--- config.mk ---
export PLATFORM = ihp-sg13g2
export DESIGN_NAME = ifu_prefetch
export DESIGN_NICKNAME = d
export VERILOG_FILES = /design/src/rtl/ifu_pkg.sv /design/src/rtl/ifu_fq.sv /design/src/rtl/ifu_prefetch.sv
export SDC_FILE = /design/constraint.sdc
export NUM_CORES = 1
export LEC_CHECK = 0
export BUFFER_PORTS_ARGS = -buffer_cell sg13g2_buf_4
export CORE_MARGIN = 20
export CORE_UTILIZATION = 50
export CTS_CLUSTER_SIZE = 4
export DETAILED_ROUTE_END_ITERATION = 16
export PLACE_DENSITY = 0.79
export REMOVE_ABC_BUFFERS = 1
export SYNTH_ARGS = -nofsm -noshare
export SYNTH_HDL_FRONTEND = slang
export SYNTH_SLANG_ARGS = --single-unit
--- constraint.sdc ---
create_clock -name clk -period 2.8 [get_ports clk]
set_input_delay 0.14 -clock clk [delete_from_list [all_inputs] [get_ports clk]]
set_output_delay 0.14 -clock clk [all_outputs]
set_load 0.01 [all_outputs]
--- src/rtl/ifu_pkg.sv ---
// -----------------------------------------------------------------------------
// ifu_pkg
// Shared definitions for the instruction-fetch unit:
//   npc_sel_e     redirect kind driven by decode (seq / beq / j,jal / jr)
//   INSTR_W       instruction width in bits
//   IFU_RESET_PC  default word address fetched first after reset (byte 0x3000)
// -----------------------------------------------------------------------------
package ifu_pkg;

   typedef enum logic [1:0] {
      NPC_SEQ = 2'b00,
      NPC_BEQ = 2'b01,
      NPC_J   = 2'b10,
      NPC_JR  = 2'b11
   } npc_sel_e;

   localparam int INSTR_W = 32;

   localparam logic [29:0] IFU_RESET_PC = 30'h0000_0C00;

endpackage : ifu_pkg

--- src/rtl/ifu_fq.sv ---
// -----------------------------------------------------------------------------
// ifu_fq
// Synchronous FIFO with a single-cycle flush, used as the prefetch queue.
// Ports:
//   clk      in   clock, rising edge
//   reset    in   asynchronous active-high reset (empties the queue)
//   flush_i  in   discard all entries at the next edge; wins over push/pop
//   push_i   in   write wdata_i at the tail (caller guarantees not full)
//   wdata_i  in   W-bit entry
//   pop_i    in   drop the head entry (ignored when empty)
//   rdata_o  out  head entry (undefined content when count_o == 0)
//   valid_o  out  queue holds at least one entry
//   count_o  out  number of stored entries, 0..DEPTH
// -----------------------------------------------------------------------------
module ifu_fq #(
   parameter  int W     = 62,
   parameter  int DEPTH = 4,
   localparam int PW    = $clog2(DEPTH),
   localparam int CW    = PW + 1
) (
   input  logic          clk,
   input  logic          reset,
   input  logic          flush_i,
   input  logic          push_i,
   input  logic [W-1:0]  wdata_i,
   input  logic          pop_i,
   output logic [W-1:0]  rdata_o,
   output logic          valid_o,
   output logic [CW-1:0] count_o
);

   logic [W-1:0]  mem_q [DEPTH];
   logic [PW-1:0] wr_ptr_q, wr_ptr_d;
   logic [PW-1:0] rd_ptr_q, rd_ptr_d;
   logic [CW-1:0] count_q, count_d;
   logic          do_push;
   logic          do_pop;

   assign do_push = push_i & ~flush_i;
   assign do_pop  = pop_i & (count_q != '0) & ~flush_i;

   // Pointers wrap naturally because DEPTH is a power of two.
   always_comb begin
      wr_ptr_d = wr_ptr_q;
      rd_ptr_d = rd_ptr_q;
      count_d  = count_q;
      if (flush_i) begin
         wr_ptr_d = '0;
         rd_ptr_d = '0;
         count_d  = '0;
      end else begin
         if (do_push) wr_ptr_d = wr_ptr_q + 1'b1;
         if (do_pop)  rd_ptr_d = rd_ptr_q + 1'b1;
         count_d = count_q + CW'(do_push) - CW'(do_pop);
      end
   end

   always_ff @(posedge clk or posedge reset) begin
      if (reset) begin
         wr_ptr_q <= '0;
         rd_ptr_q <= '0;
         count_q  <= '0;
      end else begin
         wr_ptr_q <= wr_ptr_d;
         rd_ptr_q <= rd_ptr_d;
         count_q  <= count_d;
      end
   end

   // Storage carries data only; validity is tracked by count_q.
   always_ff @(posedge clk) begin
      if (do_push) mem_q[wr_ptr_q] <= wdata_i;
   end

   assign rdata_o = mem_q[rd_ptr_q];
   assign valid_o = (count_q != '0);
   assign count_o = count_q;

endmodule : ifu_fq

--- src/rtl/ifu_prefetch.sv ---
// -----------------------------------------------------------------------------
// ifu_prefetch
// Decoupled instruction-fetch unit. Keeps the PC, issues one word-address read
// per cycle to a 1-cycle-latency instruction memory while queue credit is
// available, buffers responses in a flushable prefetch queue (ifu_fq) and
// hands them to decode over valid/ready. Decode-resolved redirects reload the
// PC, flush the queue and squash the in-flight read.
//
// Build option: define IFU_JR_EN to make npc_sel=11 redirect to
// redir_reg[AW+1:2]; otherwise npc_sel=11 behaves as sequential.
//
// Ports:
//   clk        in   clock
//   reset      in   asynchronous active-high reset
//   im_req     out  instruction-memory read strobe
//   im_addr    out  word address of the current request (= PC)
//   im_rdata   in   instruction for the request of the previous cycle
//   ins        out  head instruction (0 when ins_valid=0)
//   ins_pc     out  word address of ins (0 when ins_valid=0)
//   jal_ins    out  ins_pc+1 link address (0 when ins_valid=0)
//   ins_valid  out  head entry present
//   ins_ready  in   decode accepts head
//   npc_sel    in   redirect kind: 00 seq, 01 beq, 10 j/jal, 11 jr
//   redir_pc   in   word address of the control instruction
//   zero       in   beq condition
//   imm        in   instr[25:0]
//   redir_reg  in   rs value for jr (byte address)
// -----------------------------------------------------------------------------
module ifu_prefetch
   import ifu_pkg::*;
#(
   parameter int             AW         = 30,
   parameter int             FIFO_DEPTH = 4,
   parameter logic [AW-1:0]  RESET_PC   = AW'(IFU_RESET_PC)
) (
   input  logic          clk,
   input  logic          reset,
   output logic          im_req,
   output logic [AW-1:0] im_addr,
   input  logic [31:0]   im_rdata,
   output logic [31:0]   ins,
   output logic [AW-1:0] ins_pc,
   output logic [AW-1:0] jal_ins,
   output logic          ins_valid,
   input  logic          ins_ready,
   input  logic [1:0]    npc_sel,
   input  logic [AW-1:0] redir_pc,
   input  logic          zero,
   input  logic [25:0]   imm,
   input  logic [31:0]   redir_reg
);

   localparam int CW = $clog2(FIFO_DEPTH) + 1;
   localparam int FW = AW + INSTR_W;

   // Bits of a j target taken from the instruction; the rest come from PC+1.
   localparam logic [AW-1:0] J_MASK = AW'(32'h03FF_FFFF);

   logic [AW-1:0] pc_q, pc_d;
   logic          infl_q, infl_d;
   logic [AW-1:0] infl_pc_q, infl_pc_d;

   logic [AW-1:0] link_pc;
   logic [AW-1:0] beq_tgt;
   logic [AW-1:0] j_tgt;
   logic          taken;
   logic [AW-1:0] target;

   logic          q_valid;
   logic [FW-1:0] q_rdata;
   logic [CW-1:0] q_count;
   logic          pop;
   logic          push;
   logic [CW:0]   occupancy;
   logic          credit_ok;

   logic          unused_redir;

   // ---------------------------------------------------------------------
   // Redirect target selection
   // ---------------------------------------------------------------------
   assign link_pc = redir_pc + 1'b1;
   assign beq_tgt = link_pc + {{(AW-16){imm[15]}}, imm[15:0]};
   assign j_tgt   = (link_pc & ~J_MASK) | AW'(imm);

   always_comb begin
      taken  = 1'b0;
      target = link_pc;
      case (npc_sel)
         NPC_BEQ: begin
            if (zero) begin
               taken  = 1'b1;
               target = beq_tgt;
            end
         end
         NPC_J: begin
            taken  = 1'b1;
            target = j_tgt;
         end
`ifdef IFU_JR_EN
         NPC_JR: begin
            taken  = 1'b1;
            target = redir_reg[AW+1:2];
         end
`endif
         default: ;
      endcase
   end

   // Only part of redir_reg (or none of it) feeds the datapath.
   assign unused_redir = ^redir_reg;

   // ---------------------------------------------------------------------
   // Credit and request
   // ---------------------------------------------------------------------
   assign pop = q_valid & ins_ready;

   // Entries that will be owned after this edge: stored + in flight - leaving.
   // pop implies count >= 1, so the subtraction cannot wrap.
   assign occupancy = {1'b0, q_count} + (CW+1)'(infl_q) - (CW+1)'(pop);
   assign credit_ok = occupancy < (CW+1)'(FIFO_DEPTH);

   // reset is included so the strobe drops immediately, without an edge.
   assign im_req  = ~reset & ~taken & credit_ok;
   assign im_addr = pc_q;

   // The response of the previous cycle's read is dropped on a redirect.
   assign push = infl_q & ~taken;

   always_comb begin
      pc_d      = pc_q;
      infl_d    = 1'b0;
      infl_pc_d = infl_pc_q;
      if (taken) begin
         pc_d = target;
      end else if (im_req) begin
         pc_d      = pc_q + 1'b1;
         infl_d    = 1'b1;
         infl_pc_d = pc_q;
      end
   end

   always_ff @(posedge clk or posedge reset) begin
      if (reset) begin
         pc_q   <= RESET_PC;
         infl_q <= 1'b0;
      end else begin
         pc_q   <= pc_d;
         infl_q <= infl_d;
      end
   end

   // The captured PC is qualified by infl_q, so it needs no reset.
   always_ff @(posedge clk) begin
      infl_pc_q <= infl_pc_d;
   end

   // ---------------------------------------------------------------------
   // Prefetch queue and decode-side outputs
   // ---------------------------------------------------------------------
   ifu_fq #(
      .W     (FW),
      .DEPTH (FIFO_DEPTH)
   ) u_fq (
      .clk     (clk),
      .reset   (reset),
      .flush_i (taken),
      .push_i  (push),
      .wdata_i ({infl_pc_q, im_rdata}),
      .pop_i   (pop),
      .rdata_o (q_rdata),
      .valid_o (q_valid),
      .count_o (q_count)
   );

   assign ins_valid = q_valid;
   assign ins       = q_valid ? q_rdata[INSTR_W-1:0] : '0;
   assign ins_pc    = q_valid ? q_rdata[FW-1:INSTR_W] : '0;
   assign jal_ins   = q_valid ? (q_rdata[FW-1:INSTR_W] + 1'b1) : '0;

endmodule : ifu_prefetch
Yosys cells after proc, flatten, opt, wreduce, memory -nomap -nowiden
Memories as Yosys holds them, arrays and structs flattened.
Index checks and enable logic that the tools add are counted.

word-level totals
  bits in registers = 68
  bits in writable memories = 248
  bits of input ports = 126
  output and inout bits = 124
  word-level logic and storage cells = 53
  memories = 1

cells by class
  add/subtract/negate cells = 10
  magnitude comparators = 1
  eq/ne operators = 2
  muxes and demuxes = 18
  bitwise operators = 10
  reduce and logical (&&, ||, !) cells = 5

memory list
  memory      words  width  read ports  clocked after memory_dff  wr ports  RTL line      text
  u_fq.mem_q  4      62     1           0                         1         ifu_fq.sv:32  logic [W-1:0] mem_q [DEPTH];

operators with widths
  operator                                                               count
  30-bit two-way mux                                                     5
  30-bit by 1-bit adder with 30-bit output (second input constant)       3
  30-bit one-hot mux with 2 select lines                                 1
  32-bit two-way mux                                                     1
  30-bit adder                                                           1
  30-bit by 26-bit OR with 30-bit output                                 1
  2-bit two-way mux                                                      4
  1-bit AND                                                              7
  2-bit nonzero test                                                     3
  1-bit two-way mux                                                      5
  2-bit by 1-bit adder with 2-bit output (second input constant)         2
  3-bit by 1-bit adder with 4-bit output                                 1
  4-bit by 3-bit < comparator with 1-bit output (second input constant)  1
  4-bit by 1-bit subtractor with 4-bit output                            1
  3-bit by 1-bit adder with 3-bit output                                 1
  3-bit two-way mux                                                      1
  3-bit nonzero test                                                     1
  3-bit by 1-bit subtractor with 3-bit output                            1
  2-bit by 1-bit == test with 1-bit output (second input constant)       1
  2-bit == test (second input constant)                                  1
  1-bit inverter                                                         2
  1-bit one-hot mux with 2 select lines                                  1
  2-bit AND reduction                                                    1

Depth between registers and ports, before layout
Gate-level depths: netlist (run 1).

  depth after elaboration = 8
  mapped depth = 20
  mapped depth without buffers = 13

Modules after synthesis
A second synthesis (run 1) with hierarchy kept.

second synthesis, totals
  cells, all modules = 1,697
  area, all modules = 33,865.1 um^2

by module, submodules not included
  module        times used  cells an instance  area each (um^2)
  ifu_fq        1           651                21,087.0
  ifu_prefetch  1           1,046              12,778.1

Worst setup path after synthesis (run 1)
No wires, ideal clock.

  path kind = flip-flop to output port
  start point = register u_fq.rd_ptr_q[0]
  end point = output jal_ins[29]
  data arrival time = 2.595 ns
  data required time = 2.660 ns
  setup slack = 0.065 ns
  stages on the path, launching flop included = 20
  path through = dfrbpq_1 buf_16 mux4_1 buf_8 and3_2 buf_8 and4_1 buf_8 nand4_1 nor4_2 nand4_1 buf_4 nor3_2 and4_1 buf_8 nand4_1 nor2_2 nand3_1 xor2_1 nor2_2

on the way
  word-level cells in the longest chain between the ends = 3

ends and longest elaborated chain
  item                                      RTL line             text
  from (decl)                               ifu_fq.sv:34         logic [PW-1:0] rd_ptr_q, rd_ptr_d;
  from (signal assigned)                    ifu_fq.sv:65         rd_ptr_q <= rd_ptr_d;
  memory read 4 x 62 bit                    -
  30-bit by 1-bit adder with 30-bit output  ifu_prefetch.sv:179  assign jal_ins = q_valid ? (q_rdata[FW-1:INSTR_W] + 1'b1) : '0;
  30-bit two-way mux                        ifu_prefetch.sv:179
  to (decl)                                 ifu_prefetch.sv:43   output logic [AW-1:0] jal_ins,

Every way passes these cells.

Final worst setup path (run 1)
Same ends and word-level chain as after synthesis.

==> results of run 1 <==
area by class of cell:
cell class	instances	area, um2	area share
clock buffer	97	4380	0.104
inverter	49	267	0.00632
multi-input combinational	1089	14800	0.351
sequential	316	15500	0.367
tie	278	2020	0.0478
timing repair buffer	434	5250	0.124
worst min path at each step:
stage | startpoint | end | slack, ps | depth (start not counted)
final | redir_pc[24] | im_addr[24] | 3 | 4
after global routing | redir_pc[24] | im_addr[24] | 7 | 4
after CTS | imm[21] | im_addr[21] | 3 | 4
after detailed placement | u_fq.mem_q[1][60] | u_fq.mem_q[1][60] | 280 | 2
after global placement | u_fq.mem_q[3][60] | u_fq.mem_q[3][60] | 270 | 2
after floorplan | imm[0] | im_addr[0] | 240 | 2
state kept, by name (all words and copies together), names as in the netlist:
| signal | count |
|---|---|
| im_addr | 30 |
| infl_pc_q | 30 |
| infl_q | 1 |
| u_fq.count_o | 3 |
| u_fq.mem_q | 248 |
| u_fq.rd_ptr_q | 2 |
| u_fq.wr_ptr_q | 2 |
worst min-delay path: stages:
cell	delay, ps
buf_4	80
nand2_1	50
a21oi_1	50
nor4_1	40
where the power goes:
part	switching, uW	internal, uW
clock network	1780	4980
logic	1850	2790
registers	816	8630
total	4440	16400
cell families after synthesis:
| family | share of synthesized area |
|---|---|
| multiplexers | 0.229 |
| other | 0.000225 |
| buffers and inverters | 0.0605 |
| flip-flops | 0.480 |
| XOR/XNOR | 0.0401 |
| AO/OA/AOI/OAI | 0.0588 |
| AND/OR/NAND/NOR | 0.132 |
cells in the mapped netlist:
library cell  number
nand3_1           50
a21oi_1           53
dfrbpq_1         316
nor4_1            11
nor2b_1           17
a21oi_2            1
buf_1            184
or2_1             10
nor2_2             2
buf_16             1
or3_1              4
and3_2             1
tiehi              1
buf_4              5
nand4_1           23
nand3b_1           4
buf_8              4
nor2_1           115
xnor2_1           65
nor4_2             5
o21ai_1           77
and3_1            14
and4_1             9
nor3_1            37
and2_1            76
xor2_1            24
a21o_1            21
nand2_1           80
a22oi_1           20
mux4_1            62
inv_1             49
nand2b_1          12
a221oi_1          15
mux2_1           276
nor3_2             2
or4_1              3
buf_2             15
repair_timing:
| item | in CTS | in global routing |
|---|---|---|
| resized for setup | 11 | 9 |
| setup buffers | 14 | 14 |
| hold buffers | 47 | 1 |
| pin swaps | 9 | 14 |
| endpoints found under the hold margin | 141 | 1 |
| setup endpoints to repair | 10 | 13 |
per-stage QoR:
stage | setup slack, ps | utilization | std cells | hold slack [ps]
detailed placement | 45.4 | 0.582 | 2097 | 283
CTS | -125 | 0.666 | 2253 | 3.41
global placement | 86.3 | 0.582 | 2097 | 271
finish | -112 | 0.668 | 2263 | 2.98
floorplan | -1760 | - | 1732 | 239
global route | -305 | 0.668 | 2263 | 6.52
layer usage:
layer | global-route usage | share of wire | vias to the layer above
Metal5 | 0 | 0 | -
Metal4 | 0.00175 | 0.021 | 0
Metal2 | 0.247 | 0.55 | 6202
Metal1 | - | - | 7029
Metal3 | 0.151 | 0.43 | 241
==> results.md, run 1 <==
- Synth area leaders: dfrbpq_1 48%, mux2_1 16%, mux4_1 7.3%
- Clk pin slew, worst setup/hold paths: 20 ps
- Clk buf depth: 3
- Reg2Reg Capture Point: im_addr[29]
- Pwr/cell area: 494 nW/um2
- Synth area leader: dfrbpq_1
- Fillers: 2768
- Synth warn: 1
- Routed vias/inst: 5.95
- Core footprint: 63200 um2
- Routability cong.: 0.532
- HP Class: in -> reg
- Largest fanout on the critical path: 4
- Wire per inst: 28.9 um
- Worst reg2reg setup slack: 380 ps
- Mapped cell area: 32200 um2
- First-pass GRT wire length: 100000 um
- Area Overhead vs Synth: 31.0%
- RR Startpoint: im_addr[0]
- Vias in the first global route: 14300
- TAP cells: 0
- CP top delay family: simple AND/OR/NAND/NOR gates
- 1st-pass router iterations: 4
- CTS sink cnt: 316
- Final Total Pwr: 20800 uW
- Root Buffer: buf_8
- Residual DRC: 0
- RSZ-0062 raised after global routing: true
- Crit path top cell by count: nand4_1
- Post-Route WL: 65300 um
- Final slew viol count: 0
- Maximum clock rate: 0.343 GHz
- Crit-path slowest cell: mux4_1
- Metal2 WL: 35900 um
- Crit path cell chain: buf_8 > mux4_1 > and3_2 > and4_1 > nand4_1 > buf_2 > nor4_2 > buf_2 > nand4_1 > nor3_2 > and4_1 > nand4_1 > nor2_2 > nand3_1 > xor2_1 > nor2_2 > buf_8
- Routed wl Metal4: 1370 um
- Syn Inst Count: 1664
- Largest net degree at the start of global routing: 17
- Most common cell after layout, fill and taps aside: dfrbpq_1
- Final instance area: 42200 um2
- CP required: 2660 ps
- Yosys reg bits: 316
- Worst setup path category: reg -> out
- DRT antenna net count: 0
- Clock Latency Late Sink: 390 ps
- Placed Area: 36800 um2
- Port-buffer cells: 217
- Critical path buffer and inverter count: 4
- Rel. slew slack: 0.824
- Setup violators final: 3
- Vias: 13500
- CTS tree: built
- Ports: 250
- Lkg Pwr: 1.69 uW
- Max-cap violation count: 0
- Nets@finish: 2390
- Worst Reg-to-Reg Cells: 13
- TritonCTS Buffers: 96
- Failing checks: fanout limit, setup timing
- Fin. Hold Viols: 0
- PnR worst setup slack: -112 ps
- N_diodes: 0
- Status: complete, but fails checks
- Register area share after synthesis: 0.480
- DIE AREA: 86400 um2
- DPL Wire Length: 49100 um
- Max-fanout violation count: 1
- WP data arrival: 2770 ps
- Syn avg cell area: 19.4 um2
- CP Capture Point: jal_ins[29]
- Initial detailed-routing violation count: 614
- Post-synth top area share: 0.480
- H-tree depth: 4
- Crit end category: primary output
- Remaining Overflow, GRT: 0
- Setup TNS: -231 ps
- Die X: 294 um
- Fin crit period: 2910 ps
- Setup crit start: u_fq.rd_ptr_q[0]
- Worst-Margin Slew: 442 ps
- Die Y: 294 um
- Starting Density: 0.510
- Peak supply drop: 0.00968 V
- Final period util: 1.04
- Largest stage delay, worst path: 210 ps
- CP startpoint kind: flip-flop
- Stages on worst setup path: 17
- Share of layout cells above drive strength 1: 0.154
- Metal3 routed WL: 28100 um
- Number of distinct library cells after synthesis: 37
- Initial antenna violation count: 0
- Most frequent cells in the layout: 315 x dfrbpq_1, 278 x tiehi, 276 x mux2_1
- Overall routing resource usage: 0.0975
- Final Skew: 6.05 ps
- Rows: 66
(Power assumes the default switching activity.)
==> run 2: changes to the inputs <==
Settings changed: PLACE_DENSITY 0.79 to 0.78, SYNTH_HIERARCHICAL set to 1.
==> run 2 against run 1 <==
The run still ends with fanout limit, setup timing unresolved. Highest routed layer unchanged. Total power grew 1.3%. Clock-buffer cell count is the same. Via count grew 6.2%. Largest power group unchanged. Maximum frequency grew 2.3%. Critical path type unchanged.
==> results.md, run 2 <==
- Multi-input logic area: 15900 um2
- Register with the most flip-flops: u_fq/mem_q
- Maximum clock rate: 0.351 GHz
- Synth area leaders: dfrbpq_1 46%, mux2_1 15%, mux4_1 7.0%
- Critical path buffer and inverter count: 4
- Failing checks: fanout limit, setup timing
- CP startpoint kind: flip-flop
- Synth Flop Type: dfrbpq_1
- Final period util: 1.02
- Most frequent cells in the layout: 315 x dfrbpq_1, 281 x mux2_1, 278 x tiehi
- Crit end category: primary output
- WP data arrival: 2710 ps
- Vias in the first global route: 15100
- CP top delay family: simple AND/OR/NAND/NOR gates
- Top-count cell post-synth: dfrbpq_1
- Syn Inst Count: 1697
- DIE AREA: 90200 um2
- Hold WS: 29.1 ps
- Post-Route Utilization: 0.650
- PnR worst setup slack: -46.3 ps
- Rows: 68
- Routed vias/inst: 6.05
- Ports: 250
- RSZ-0062 raised after global routing: true
- DRT antenna net count: 0
- Clk pin slew, worst setup/hold paths: 20 ps
- Non-Filler Instances: 2363
- Nets@finish: 2490
- Die X: 300 um
- Initial detailed-routing violation count: 663
- CP required: 2660 ps
- Remaining Overflow, GRT: 0
- DPL Wire Length: 51700 um
- Clock Latency Late Sink: 400 ps
- Worst-Margin Slew: 456 ps
- Largest stage delay, worst path: 240 ps
- Max-cap violation count: 0
- Syn avg cell area: 20.0 um2
- Area Overhead vs Synth: 28.2%
- Setup WS pre-CTS: -7.21 ps
- Routability cong.: 0.532
- Initial antenna violation count: 0
- Fin. Hold Viols: 0
- Status: complete, but fails checks
- Max FFs per register: 248
- Starting Density: 0.507
- Post-synth top area share: 0.457
- Fin crit period: 2850 ps
- Residual DRC: 0
- Crit path cell chain: mux4_1 > and4_1 > nand4_1 > buf_2 > nor2_2 > nand4_1 > nor4_2 > and4_1 > and4_1 > buf_2 > buf_2 > nand2_1 > xnor2_1 > and2_1 > buf_4
- Pwr/cell area: 486 nW/um2
- Most common cell after layout, fill and taps aside: dfrbpq_1
- HP Class: in -> reg
- Placed insts: 2193
- Clk buf depth: 3
- H-tree depth: 4
- Setup violators final: 5
- Worst setup path category: reg -> out
- Most frequent cells after synthesis: 316 x dfrbpq_1, 281 x mux2_1, 124 x and2_1
- Synth warn: 4
- Final slew viol count: 0
- Root Buffer: buf_8
- FF/Latch Area: 15500 um2
- CTS sink cnt: 316
- Rel. slew slack: 0.818
- Largest fanout on the critical path: 6
- Largest net degree at the start of global routing: 17
- CTS tree: built
- Final Total Pwr: 21100 uW
- Die Y: 300 um
- Mapped cell area: 33900 um2
- Synth area leader: dfrbpq_1
- Core footprint: 66700 um2
- Crit-path slowest cell: mux4_1
- Final Skew: 12.3 ps
- TritonCTS Buffers: 96
- TAP cells: 0
- Overall routing resource usage: 0.0989
- N_diodes: 0
- Number of distinct library cells after synthesis: 40
- Peak supply drop: 0.00555 V
- Post-Route WL: 69000 um
- Wire per inst: 29.2 um
- Yosys reg bits: 316
- Lkg Pwr: 1.85 uW
- Port-buffer cells: 217
- Register area share after synthesis: 0.457
- Fillers: 2965
- Max-fanout violation count: 1
- First-pass GRT wire length: 106000 um
- Share of layout cells above drive strength 1: 0.153
- Vias: 14300
- 1st-pass router iterations: 4
run 2: cell count changes in the layout (fill, tap and decap cells not counted), moves of 6 or more:
cell / before / now
and2_1: 76 / 123
nor2_1: 115 / 71
nand2_1: 79 / 100
o21ai_1: 77 / 91
a221oi_1: 15 / 28
nand3_1: 50 / 39
xor2_1: 24 / 34
a21oi_1: 53 / 44
a21o_1: 20 / 27
inv_1: 49 / 56
and4_1: 9 / 15
buf_1: 151 / 157
nor2b_1: 17 / 23
run 2: logic make-up after synthesis:
kind of cell | Yosys count | synth area share
AO/OA/AOI/OAI | 209 | 0.0645
XOR/XNOR | 95 | 0.0407
multiplexers | 346 | 0.222
flip-flops | 316 | 0.457
buffers and inverters | 205 | 0.0739
AND/OR/NAND/NOR | 524 | 0.141
other | 2 | 0.000429
run 2: cell type report:
| type | count | share of cell area |
|---|---|---|
| Sequential cell | 316 | 0.357 |
| Timing Repair Buffer | 442 | 0.123 |
| Inverter | 56 | 0.00702 |
| Multi-Input combinational cell | 1174 | 0.366 |
| Tie cell | 278 | 0.0465 |
| Clock buffer | 97 | 0.101 |
run 2: worst min-delay path: cells and delay by family:
family | cells | cell delay, ps
AND/OR/NAND/NOR | 1 | 70
buffers and inverters | 1 | 70
AO/OA/AOI/OAI | 2 | 100
run 2: per-stage QoR:
step	TNS [ps]	instance area (um2)
finish	-143	43400
floorplan	-213500	33700
global placement	0	38000
global route	-1360	43400
detailed placement	-7.21	38000
CTS	-138	43300
run 2: power by group:
part | internal (uW) | switching (uW)
Combinational | 2950 | 2050
Sequential | 8490 | 818
Clock | 4980 | 1810
run 2: timing repair:
item	in CTS	in global routing
pin swaps	9	18
resized for setup	14	5
setup buffers	12	16
setup endpoints to repair	19	12
hold endpoints to repair	140	0
hold buffers	45	0
cloned	0	0
run 2: per-layer routing:
| layer | routed length, um | part of all wire | GRT usage |
|---|---|---|---|
| Metal3 | 30000 | 0.44 | 0.154 |
| Metal5 | 0 | 0 | 0 |
| Metal4 | 1880 | 0.027 | 0.00138 |
| Metal2 | 37100 | 0.54 | 0.250 |
run 2: worst paths after layout:
check                                    endpoint  cells past startpoint  slack [ps]               from
worst max register to register        im_addr[17]                     12         290    u_fq/count_o[0]
worst min-delay path                   im_addr[0]                      4          30        redir_pc[0]
min in group asynchronous             im_addr[11]                      2         100              reset
worst max-delay path                  jal_ins[26]                     15         -50   u_fq/rd_ptr_q[0]
worst min register to register  u_fq/mem_q[2][21]                      1         310  u_fq/mem_q[2][21]
max in group asynchronous              im_addr[2]                      4        2190              reset
==> run 3: changes to the inputs <==
Settings changed: GPL_ROUTABILITY_DRIVEN set to 0, PLACE_DENSITY 0.78 to 0.75.
Clock period 2.8 ns to 3.1 ns, I/O delays scaled along.
==> run 3 against run 2 <==
The flow finishes with violations (fanout limit). Clock skew decreased by 2.9 ps. Sequential power decreased by 9.9%. Hold slack got worse by 5.8 ps. Wire length decreased by 2.7%. Die area unchanged. Critical path depth decreased by 1. First-iteration DRC count decreased by 3.0%. Register-to-register slack improved by 290 ps. Sequential cell count unchanged. Highest routed layer is now Metal5.
==> results.md, run 3 (synthesized netlist as in run 2, its figures left out) <==
- DIE AREA: 90200 um2
- Die Y: 300 um
- Wire per inst: 28.7 um
- Pwr/cell area: 439 nW/um2
- Sw Share: 0.219
- Worst hold start: imm[8]
- Largest stage delay, worst path: 260 ps
- Hold WS: 23.3 ps
- TritonCTS Buffers: 96
- Crit end category: primary output
- Area Overhead vs Synth: 27.5%
- WP data arrival: 2800 ps
- Max-fanout violation count: 1
- Combinational power share: 0.236
- Worst reg2reg setup slack: 580 ps
- Post-Route WL: 67100 um
- CP startpoint kind: flip-flop
- Failing checks: fanout limit
- Remaining Overflow, GRT: 0
- Most common cell after layout, fill and taps aside: dfrbpq_1
- Largest net degree at the start of global routing: 17
- Nets@finish: 2464
- Initial detailed-routing violation count: 643
- FF/Latch Area: 15500 um2
- Vias: 14100
- DPL Wire Length: 50900 um
- Non-Filler Instances: 2337
- Worst-Margin Slew: 553 ps
- H-tree depth: 4
- Lkg Pwr: 1.85 uW
- CTS tree: built
- RR Startpoint: u_fq/count_o[0]
- Metal3 routed WL: 30300 um
- Internal power: 14800 uW
- Share of layout cells above drive strength 1: 0.154
- Fin crit period: 2960 ps
- Switching power: 4150 uW
- Overall routing resource usage: 0.0959
- HP Class: in -> reg
- Final Skew: 9.41 ps
- Vias in the first global route: 14900
- Crit path top cell by count: nand4_1
- Starting Density: 0.507
- Rows: 68
- Clk buf depth: 3
- Clock Power Share: 0.322
- Core footprint: 66700 um2
- Fillers: 3032
- RSZ-0062 raised after global routing: true
- CTS sink cnt: 316
- PnR worst setup slack: 144 ps
- Crit path cell chain: mux4_1 > and4_2 > nand4_1 > buf_2 > nor2_2 > nand4_1 > nor4_2 > and4_1 > and4_1 > buf_2 > nand4_1 > xnor2_1 > and2_1 > buf_4
- Fin. Hold Viols: 0
- Root Buffer: buf_8
- Ports: 250
- Hold depth: 3
- Most frequent cells in the layout: 314 x dfrbpq_1, 281 x mux2_1, 278 x tiehi
- Reg2Reg Capture Point: im_addr[17]
- Register with the most flip-flops: u_fq/mem_q
- Final slew viol count: 0
- Clk pin slew, worst setup/hold paths: 20 ps
- 1st-pass router iterations: 5
- Worst setup path category: reg -> out
- Max-cap violation count: 0
- DRT antenna net count: 0
- Placed insts: 2182
- Crit-path slowest cell: nor4_2
- Status: complete, but fails checks
- Maximum clock rate: 0.338 GHz
- Largest fanout on the critical path: 6
- Setup WS pre-CTS: 12.5 ps
- Clock Latency Late Sink: 410 ps
- TAP cells: 0
- Final period util: 0.954
- Multi-input logic area: 15900 um2
- First-pass GRT wire length: 103000 um
- CP required: 2940 ps
- Routed wl Metal4: 1680 um
- N_diodes: 0
- Part of the power in registers: 0.442
- Metal2 WL: 35200 um
- Worst Reg-to-Reg Cells: 12
- Routed vias/inst: 6.05
- Die X: 300 um
- Residual DRC: 0
- Setup violators final: 0
- Peak supply drop: 0.00551 V
- Min-Delay Endpoint: im_addr[8]
- Rel. slew slack: 0.780
- Max FFs per register: 248
- Port-buffer cells: 217
- Initial antenna violation count: 0
-- run 3: changes by cell type in the layout (fill, tap and decap cells not counted), sizes merged --
cell         delta
dlygate4sd3     -2
buf            -24
-- run 3: final cells by class --
type,instances,share of cell area
multi-input combinational,1174,0.368
inverter,56,0.00706
timing repair buffer,416,0.118
sequential,316,0.359
clock buffer,97,0.101
tie,278,0.0467
-- run 3: through the flow --
stage               power, uW  setup TNS (ps)  instance area, um2   util
finish                  19000               0               43200  0.647
global route            19700           -28.9               43200  0.647
CTS                     19000               0               43000  0.644
detailed placement      12800               0               37900  0.567
global placement        12600               0               37900  0.567
floorplan               11100         -135230               33700      -
-- run 3: critical path, delay by kind of cell, from the launching register on --
| family | cells | cell delay [ps] |
|---|---|---|
| simple gates | 9 | 1510 |
| buf+inv | 3 | 320 |
| mux | 1 | 240 |
| flops | 1 | 230 |
| xor+xnor | 1 | 120 |
-- run 3: worst max-delay path by stage --
stage                          start           to  slack, ps  cells past startpoint
finish              u_fq/rd_ptr_q[0]  jal_ins[28]        140                     14
global route        u_fq/rd_ptr_q[0]  jal_ins[28]        -10                     14
CTS                 u_fq/rd_ptr_q[0]  jal_ins[24]         10                     15
detailed placement  u_fq/rd_ptr_q[0]  jal_ins[29]         10                     14
global placement    u_fq/rd_ptr_q[0]  jal_ins[29]        100                     13
floorplan                 npc_sel[0]  im_addr[29]      -1400                     13
-- run 3: timing repair --
action / CTS / global route
endpoints found under the hold margin: 138 / 0
resized for setup: 11 / 13
gates cloned: 0 / 0
setup endpoints to repair: 12 / 11
pin swaps: 3 / 8
hold buffers: 43 / 0
setup buffers: 3 / 12
-- run 3: per-layer routing --
metal   track usage  up-vias  share of wire
Metal5            0        -        0.00033
Metal4      0.00272        2          0.025
Metal3        0.156      243           0.45
Metal2        0.233     6572           0.52
Metal1            -     7326              -
-- run 3: power by group through the flow --
stage	clock network (uW)	logic [uW]	registers (uW)
floorplan	0	2920	8230
global placement	0	4260	8350
detailed placement	0	4340	8410
CTS	6150	4440	8400
global route	6320	4820	8520
finish	6110	4480	8380
